<file path="src/rtl/uart_rx_param.sv">
// uart_rx_param: oversampling UART receiver with configurable data width, stop length and parity.
// Define UART_RX_PARITY_EN to expect one parity bit after the data bits.
module uart_rx_param #(
  parameter int DBIT       = 8,
  parameter int OVS        = 16,
  parameter int SB_TICK    = 16,
  parameter int PARITY_ODD = 0
) (
  input  logic            i_Clock,
  input  logic            i_reset,
  input  logic            i_bd,
  input  logic            i_Rx_Serial,
  output logic            o_Rx_Done,
  output logic [DBIT-1:0] o_Rx_Byte,
  output logic            o_Frame_Err,
  output logic            o_Parity_Err
);

  localparam int TICK_MAX = (OVS > SB_TICK) ? OVS : SB_TICK;
  localparam int TW       = $clog2(TICK_MAX);
  localparam int BW       = $clog2(DBIT + 1);

  localparam logic [TW-1:0] T_ONE  = TW'(1);
  localparam logic [TW-1:0] T_MID  = TW'(OVS / 2 - 1);
  localparam logic [TW-1:0] T_BIT  = TW'(OVS - 1);
  localparam logic [TW-1:0] T_STOP = TW'(SB_TICK - 1);
  localparam logic [BW-1:0] B_ONE  = BW'(1);
  localparam logic [BW-1:0] B_LAST = BW'(DBIT - 1);

  typedef enum logic [2:0] {
    S_IDLE,
    S_START,
    S_DATA,
`ifdef UART_RX_PARITY_EN
    S_PARITY,
`endif
    S_STOP
  } state_t;

  state_t          state_q, state_d;
  logic            rx_meta, rx_s;
  logic [TW-1:0]   tick_q, tick_d;
  logic [BW-1:0]   bit_q, bit_d;
  logic [DBIT-1:0] shreg_q, shreg_d;
  logic            fe_pend_q, fe_pend_d;
  logic [DBIT-1:0] byte_q, byte_d;
  logic            ferr_q, ferr_d;
  logic            done_q, done_d;
  logic            stop_low;

`ifdef UART_RX_PARITY_EN
  localparam logic PAR_ODD = 1'(PARITY_ODD);
  logic pe_pend_q, pe_pend_d;
  logic perr_q, perr_d;
`endif

  // Synchroniser and state registers
  always_ff @(posedge i_Clock or posedge i_reset) begin
    if (i_reset) begin
      rx_meta   <= 1'b1;
      rx_s      <= 1'b1;
      state_q   <= S_IDLE;
      tick_q    <= '0;
      bit_q     <= '0;
      shreg_q   <= '0;
      fe_pend_q <= 1'b0;
      byte_q    <= '0;
      ferr_q    <= 1'b0;
      done_q    <= 1'b0;
`ifdef UART_RX_PARITY_EN
      pe_pend_q <= 1'b0;
      perr_q    <= 1'b0;
`endif
    end else begin
      rx_meta   <= i_Rx_Serial;
      rx_s      <= rx_meta;
      state_q   <= state_d;
      tick_q    <= tick_d;
      bit_q     <= bit_d;
      shreg_q   <= shreg_d;
      fe_pend_q <= fe_pend_d;
      byte_q    <= byte_d;
      ferr_q    <= ferr_d;
      done_q    <= done_d;
`ifdef UART_RX_PARITY_EN
      pe_pend_q <= pe_pend_d;
      perr_q    <= perr_d;
`endif
    end
  end

  // Next-state and output-register logic
  always_comb begin
    state_d   = state_q;
    tick_d    = tick_q;
    bit_d     = bit_q;
    shreg_d   = shreg_q;
    fe_pend_d = fe_pend_q;
    byte_d    = byte_q;
    ferr_d    = ferr_q;
    done_d    = 1'b0;
    stop_low  = 1'b0;
`ifdef UART_RX_PARITY_EN
    pe_pend_d = pe_pend_q;
    perr_d    = perr_q;
`endif

    case (state_q)
      S_IDLE: begin
        if (!rx_s) begin
          state_d   = S_START;
          tick_d    = '0;
          fe_pend_d = 1'b0;
`ifdef UART_RX_PARITY_EN
          pe_pend_d = 1'b0;
`endif
        end
      end

      S_START: begin
        if (i_bd) begin
          if (tick_q == T_MID) begin
            if (rx_s) begin
              state_d = S_IDLE;
            end else begin
              state_d = S_DATA;
              tick_d  = '0;
              bit_d   = '0;
            end
          end else begin
            tick_d = tick_q + T_ONE;
          end
        end
      end

      S_DATA: begin
        if (i_bd) begin
          if (tick_q == T_BIT) begin
            tick_d  = '0;
            shreg_d = {rx_s, shreg_q[DBIT-1:1]};
            if (bit_q == B_LAST) begin
`ifdef UART_RX_PARITY_EN
              state_d = S_PARITY;
`else
              state_d = S_STOP;
`endif
            end else begin
              bit_d = bit_q + B_ONE;
            end
          end else begin
            tick_d = tick_q + T_ONE;
          end
        end
      end

`ifdef UART_RX_PARITY_EN
      S_PARITY: begin
        if (i_bd) begin
          if (tick_q == T_BIT) begin
            tick_d  = '0;
            state_d = S_STOP;
            if (rx_s != ((^shreg_q) ^ PAR_ODD)) pe_pend_d = 1'b1;
          end else begin
            tick_d = tick_q + T_ONE;
          end
        end
      end
`endif

      S_STOP: begin
        if (i_bd) begin
          // Stop centre and stop end coincide when SB_TICK == OVS
          stop_low = (tick_q == T_BIT) && !rx_s;
          if (stop_low) fe_pend_d = 1'b1;
          if (tick_q == T_STOP) begin
            state_d = S_IDLE;
            tick_d  = '0;
            byte_d  = shreg_q;
            ferr_d  = fe_pend_q | stop_low;
            done_d  = 1'b1;
`ifdef UART_RX_PARITY_EN
            perr_d  = pe_pend_q;
`endif
          end else begin
            tick_d = tick_q + T_ONE;
          end
        end
      end

      default: state_d = S_IDLE;
    endcase
  end

  assign o_Rx_Done   = done_q;
  assign o_Rx_Byte   = byte_q;
  assign o_Frame_Err = ferr_q;
`ifdef UART_RX_PARITY_EN
  assign o_Parity_Err = perr_q;
`else
  assign o_Parity_Err = 1'b0;
`endif

endmodule

</file>
<file path="config.mk">
export PLATFORM = asap7
export DESIGN_NAME = uart_rx_param
export DESIGN_NICKNAME = d
export VERILOG_FILES = /design/src/rtl/uart_rx_param.sv
export SDC_FILE = /design/constraint.sdc
export NUM_CORES = 1
export LEC_CHECK = 0
export ABC_AREA = 1
export BUFFER_PORTS_ARGS = -buffer_cell BUFx2_ASAP7_75t_R
export CAP_MARGIN = 20
export CORE_MARGIN = 2
export CORE_UTILIZATION = 60
export CORNER = WC
export DETAILED_ROUTE_END_ITERATION = 7
export PLACE_DENSITY = 0.81
export SLEW_MARGIN = 5
export SYNTH_ARGS = -nofsm -noshare
export SYNTH_HDL_FRONTEND = slang
export SYNTH_SLANG_ARGS = --single-unit
</file>
<file path="constraint.sdc">
# times in ps, capacitances in fF
create_clock -name i_Clock -period 410 [get_ports i_Clock]
set_input_delay 0 -clock i_Clock [delete_from_list [all_inputs] [get_ports i_Clock]]
set_output_delay 0 -clock i_Clock [all_outputs]
set_load 3 [all_outputs]
</file>
==> results of run 1 <==
==> cell usage after synthesis (all sizes together) <==
cell,count,area [um^2]
NOR3,1,0.1604
NAND2,20,2.274
AND2,3,0.3208
BUF,6,0.9769
TIELO,1,0.04374
AND3,1,0.08748
INV,38,1.881
OAI22,1,0.1458
OA21,6,0.6124
OR3,1,0.08748
NAND3,6,0.9623
DFFASRHQN,31,11.75
AO21,24,2.129
OAI21,8,0.9331
TIEHI,1,0.04374
NOR2,29,2.654
AOI22,1,0.1458
AOI21,8,0.9331
XNOR2,1,0.1604
==> metal layers <==
layer	GRT usage	wire length, um
M7	0	0
M6	0	0
M5	0.01148	6
M4	0.01981	29
M3	0.1015	225
M2	0.09388	149
==> registers in the layout (all words and copies together), names as in the netlist, 2 cells and up <==
signal     flops
bit_q          4
o_Rx_Byte      8
shreg_q        8
state_q        2
tick_q         4
==> final timing paths <==
path                                       start                       end  cells after the start  slack [ps]
max                        tick_q[3]$_DFFE_PP0P_  o_Rx_Byte[4]$_DFFE_PP0P_                      7          16
min                                         i_bd     tick_q[0]$_DFFE_PP0P_                      5           4
max reg2reg                tick_q[3]$_DFFE_PP0P_  o_Rx_Byte[4]$_DFFE_PP0P_                      7          16
min reg2reg                    rx_meta$_DFF_PP1_            rx_s$_DFF_PP1_                      1          60
max in group asynchronous                i_reset         rx_meta$_DFF_PP1_                      4         285
min in group asynchronous                i_reset     tick_q[0]$_DFFE_PP0P_                      4          20
==> where the power goes <==
group	internal, mW	switching [mW]
logic	0.0417	0.0764
clock network	0.0241	0.0224
registers	0.0665	0.00815
total	0.132	0.107
==> cell families after synthesis <==
family / after synthesis / share of synthesized area
buffers and inverters: 44 / 0.1086
XOR/XNOR: 1 / 0.006098
flip-flops: 31 / 0.4468
other: 2 / 0.003326
AND/OR/NAND/NOR: 61 / 0.2489
AO/OA/AOI/OAI: 48 / 0.1863
==> layout make-up <==
class / count / area [um^2] / area share
well taps: 46 / 1.341 / 0.04336
inverters: 38 / 1.895 / 0.06126
flip-flops and latches: 31 / 11.75 / 0.3798
tie cells: 32 / 1.400 / 0.04524
repair buffers: 29 / 2.202 / 0.07116
multi-input cells: 110 / 11.61 / 0.3751
clock buffers: 7 / 0.7436 / 0.02403
==> through the flow <==
stage	area [um^2]	util	setup WS [ps]
CTS	30.94	0.7625	19.87
global placement	29.68	0.7316	30.81
finish	30.94	0.7625	16.28
detailed placement	29.68	0.7316	23.58
floorplan	27.61	-	42.78
global route	30.94	0.7625	6.615
==> worst reg2reg max path, delay by kind of cell, from the launching register on <==
kind | cells | stage delay, ps
AO/OA/AOI/OAI | 1 | 26
flip-flops | 1 | 116
buffers and inverters | 1 | 49
AND/OR/NAND/NOR | 5 | 174
==> repair_timing <==
item,CTS,global route
endpoints found under the setup margin,0,0
hold endpoints to repair,33,0
hold buffers,7,0
==> results.md, run 1 <==
- Crit-path slowest cell: DFFASRHQNx1_ASAP7_75t_R
- Warnings from Yosys: 1
- Synth cell types: 29
- Unrepaired setup endpoints after global routing: false
- Post-Route Hold Slack: 3.636 ps
- Number of instances in the synthesized netlist: 187
- Final total negative setup slack: 0 ps
- Layout Nets: 251
- Largest net degree at the start of global routing: 32
- Insertion delay to the later sink of the worst-skew pair: 75 ps
- Count of pins over their slew limit: 0
- Signed area change from the synthesized netlist to the final layout: 17.63%
- Floorplan core area: 40.58 um^2
- Delay of the slowest cell on the worst path: 116 ps
- Outcome: completed
- Min cycle time layout: 393.7 ps
- Detailed-route via count: 1630
- Post-detailed-placement half-perimeter wirelength: 314 um
- Ratio of final minimum period to clock period: 0.9603
- Avg Synthesized Cell Area: 0.1407 um^2
- Io pins: 15
- Required arrival time at the worst endpoint: 456 ps
- Post-CTS setup buffer count: 0
- Site Rows: 23
- Number of gates given a new drive strength after cts: 0
- Routed wire length: 411 um
- Commonest non-fill, non-tap cell in the layout: INVx1_ASAP7_75t_R
- Ordered list of cells on the worst path: NOR2x1 > AND2x4 > NAND2x2 > NOR2x1 > BUFx6f > NOR2x1 > AO21x1
- Fin cells: 293
- CP Launch Type: flip-flop
- Number of global-route vias before repair: 1548
- Hold Violations, Final: 0
- Area of the die: 112.8 um^2
- Fill cell count: 210
- Cell occurring most often along the worst timing path: NOR2x1_ASAP7_75t_R
- Setup violations, final: 0
- Inserted Clock Buffers: 5
- Netlist Area Pre-Place: 26.30 um^2
- Leading cell types in the layout, fill and taps excluded: INVx1_ASAP7_75t_R (33), BUFx2_ASAP7_75t_R (32), DFFASRHQNx1_ASAP7_75t_R (31), TIEHIx1_ASAP7_75t_R (31), NOR2x1_ASAP7_75t_R (27)
- Inserted Diodes: 0
- Placed Cells: 279
- Clock Root Buffer: BUFx2_ASAP7_75t_R
- Global-route usage over all layers: 0.04694
- WL/cell: 1.403 um
- Crit-path max FO: 13
- Count of input and output buffers: 13
- CTS clk-pin slew, worst paths: 46 ps
- Ratio of routed vias to standard cells: 5.563
- Wire length of the first global-routing pass: 694 um
- Share of post-route cells with drive strength above 1: 0.2591
- Gr ovfl total: 0
- Die H: 10.62 um
- Total power per unit cell area: 7743 mW/mm^2
- Data arrival at the endpoint of the critical path: 440 ps
- Number of H-tree levels: 2
- Lkg Pwr: 303.8 nW
- Number of nets still failing antenna checks after routing: 0
- Max Cap Viol: 0
- Initial detailed-routing violation count: 10
- Total buffers and inverters traversed by the critical path: 1
- Clock tree from TritonCTS: done
- Number of design rule violations left after detail routing: 0
- Critical path endpoint category: flip-flop
- Clock skew after layout: 7.533 ps
- Final estimated routing congestion in global placement: 0.5053
- Kind of cell adding the most delay to the critical path: simple AND/OR/NAND/NOR gates
- Worst vdd rail ir drop: 2.872 mV
- Maximum count of clock buffers along a single path: 2
- Max-Slew Margin vs Limit: 0.3541
- Number of synthesized register bits: 31
- Highest attainable clock frequency: 2.540 GHz
- Die W: 10.62 um
- Sink Count: 31
- Power Total: 0.2395 mW
- Class of the worst hold path: in -> reg
- Category of the most critical setup path: reg -> reg
- Starting Density: 0.6482
- Sequential cell area fraction in the yosys report: 0.4468
- DRT Pass-1 Iters: 3
- Slew of the pin with the lowest slew margin: 206.7 ps
(Power assumes the default switching activity.)
==> run 2, diff against run 1 <==
--- a/config.mk
+++ b/config.mk
@@ -12,7 +12,7 @@
 export CORE_UTILIZATION = 60
 export CORNER = WC
 export DETAILED_ROUTE_END_ITERATION = 7
-export PLACE_DENSITY = 0.81
+export PLACE_DENSITY_LB_ADDON = 0.2
 export SLEW_MARGIN = 5
 export SYNTH_ARGS = -nofsm -noshare
 export SYNTH_HDL_FRONTEND = slang
==> run 2 against run 1 <==
Effect of this change:
- clock skew shrank 0.082 ps
- sequential power shrank 0.8%
- largest cell class unchanged
- final cell count down 1.4%
- critical path depth unchanged
- routed wire length shrank 3.2%
- utilization shrank 0.40 points
- non-clock buffer count shrank 4
==> results.md, run 2 (synthesized netlist as in run 1, its figures left out) <==
- Count of input and output buffers: 13
- Total power per unit cell area: 7771 mW/mm^2
- Ordered list of cells on the worst path: NOR2x2 > AND2x4 > NAND2x2 > NOR2x1 > BUFx6f > NAND2x1 > OA21x2
- Worst flop-to-flop path endpoint: o_Rx_Byte[0]$_DFFE_PP0P_
- Clock Root Buffer: BUFx2_ASAP7_75t_R
- CTS clk-pin slew, worst paths: 46 ps
- M2 routed wirelength after detailed routing: 149 um
- Category of the most critical setup path: reg -> reg
- Routed length on M3: 214 um
- Fin cells: 289
- Startpoint of the lowest-slack register-to-register path: tick_q[0]$_DFFE_PP0P_
- Signed area change from the synthesized netlist to the final layout: 17.02%
- Max-Slew Margin vs Limit: 0.3610
- Inserted Clock Buffers: 5
- Power Total: 0.2392 mW
- Commonest non-fill, non-tap cell in the layout: INVx1_ASAP7_75t_R
- Source of the worst hold timing path: i_bd
- Area of the die: 112.8 um^2
- Highest attainable clock frequency: 2.501 GHz
- Final estimated routing congestion in global placement: 0.5089
- Die W: 10.62 um
- Insertion delay to the later sink of the worst-skew pair: 74 ps
- Instance area at placement: 29.38 um^2
- Total buffers and inverters traversed by the critical path: 1
- Post-detailed-placement half-perimeter wirelength: 300.2 um
- Count of pins over their slew limit: 0
- Post-route standard cell area excluding fillers: 30.78 um^2
- CP Launch Type: flip-flop
- Inserted Diodes: 0
- DRT Pass-1 Iters: 3
- Max Cap Viol: 0
- Floorplan core area: 40.58 um^2
- Ratio of routed vias to standard cells: 5.699
- Gr ovfl total: 0
- Setup violations, final: 0
- Number of global-route vias before repair: 1622
- Data arrival at the endpoint of the critical path: 445 ps
- Logic depth of the worst register-to-register path: 7
- Final total negative setup slack: 0 ps
- Number of H-tree levels: 2
- Kind of cell adding the most delay to the critical path: simple AND/OR/NAND/NOR gates
- Leading cell types in the layout, fill and taps excluded: INVx1_ASAP7_75t_R (33), DFFASRHQNx1_ASAP7_75t_R (31), TIEHIx1_ASAP7_75t_R (31)
- Outcome: completed
- Setup ws final: 10.23 ps
- WL/cell: 1.377 um
- Total M4 wirelength after detailed routing: 27 um
- Routed wire length: 398 um
- Crit-path slowest cell: DFFASRHQNx1_ASAP7_75t_R
- Number of design rule violations left after detail routing: 0
- Die H: 10.62 um
- Initial detailed-routing violation count: 58
- Delay of the slowest cell on the worst path: 125 ps
- Ratio of final minimum period to clock period: 0.9750
- Worst vdd rail ir drop: 2.884 mV
- Instance count on the critical path: 7
- Beginning of the critical path: tick_q[0]$_DFFE_PP0P_
- Sink Count: 31
- Required arrival time at the worst endpoint: 455 ps
- Number of gates given a new drive strength after cts: 0
- Maximum count of clock buffers along a single path: 2
- Clock skew after layout: 7.450 ps
- Endpoint, Worst Hold: tick_q[0]$_DFFE_PP0P_
- Number of nets still failing antenna checks after routing: 0
- Class of the worst hold path: in -> reg
- Wire length of the first global-routing pass: 700 um
- Hold Violations, Final: 0
- Detailed-route via count: 1647
- Hold Path Depth: 5
- Share of post-route cells with drive strength above 1: 0.2469
- Crit-path max FO: 20
- Lkg Pwr: 301.5 nW
- Critical path endpoint category: flip-flop
- Clock tree from TritonCTS: done
- Global-route usage over all layers: 0.04738
- Slew of the pin with the lowest slew margin: 204.5 ps
- Min cycle time layout: 399.8 ps
- Largest net degree at the start of global routing: 32
- Post-Place Worst Slack: 13.47 ps
- Placed Cells: 274
- Site Rows: 23
- Unrepaired setup endpoints after global routing: false
- Flop-to-flop setup slack: 10 ps
- Io pins: 15
- Starting Density: 0.6482
- Layout Nets: 247
[run 2: layer usage]
layer  global-route usage  share of wire  up-vias
M7                      0              0        -
M6                      0              0        0
M5                0.01222          0.015        0
M4                0.01620          0.068       12
M3                 0.1064           0.54       69
M2                0.09289           0.37      914
M1                      -              -      652
[run 2: area by class of cell]
class                           count  area, um^2
Sequential cell                    31       11.75
Multi-Input combinational cell    110       11.61
Timing Repair Buffer               25       2.041
Tie cell                           32       1.400
Tap cell                           46       1.341
Fill cell                         187       9.798
Clock buffer                        7      0.7436
Inverter                           38       1.895
[run 2: power breakdown]
| group | total, mW | leakage, nW | internal, mW | switching [mW] |
|---|---|---|---|---|
| Sequential | 0.0741 | 80.1 | 0.0665 | 0.00753 |
| Clock | 0.0466 | 12.3 | 0.0241 | 0.0225 |
| Combinational | 0.119 | 209 | 0.0416 | 0.0768 |
| Total | 0.239 | 302 | 0.132 | 0.107 |
[run 2: metrics by stage]
| step | hold slack, ps | utilization |
|---|---|---|
| floorplan | -18.86 | - |
| global placement | 7.028 | 0.7240 |
| detailed placement | 7.138 | 0.7240 |
| CTS | 7.408 | 0.7549 |
| global route | 6.408 | 0.7585 |
| finish | 7.914 | 0.7585 |
[run 2: what timing repair did]
action,CTS,global route
setup buffers,0,1
hold buffers,7,0
endpoints found under the setup margin,0,4
hold endpoints to repair,33,0
[run 2: worst max path at each step]
stage,endpoint,slack [ps]
4_1_cts,bit_q[2]$_DFFE_PP0P_,6
2_1_floorplan,shreg_q[0]$_DFFE_PP0P_,43
5_1_grt,o_Rx_Byte[0]$_DFFE_PP0P_,2
3_3_place_gp,bit_q[2]$_DFFE_PP0P_,21
3_5_place_dp,bit_q[2]$_DFFE_PP0P_,13
6_report,o_Rx_Byte[0]$_DFFE_PP0P_,10
[run 2: tightest hold or removal path: cells and delay by family]
kind	cells	cell delay (ps)
AOI/OAI and AO/OA	2	41
and+or+nand+nor	1	19
buffers and inverters	2	50
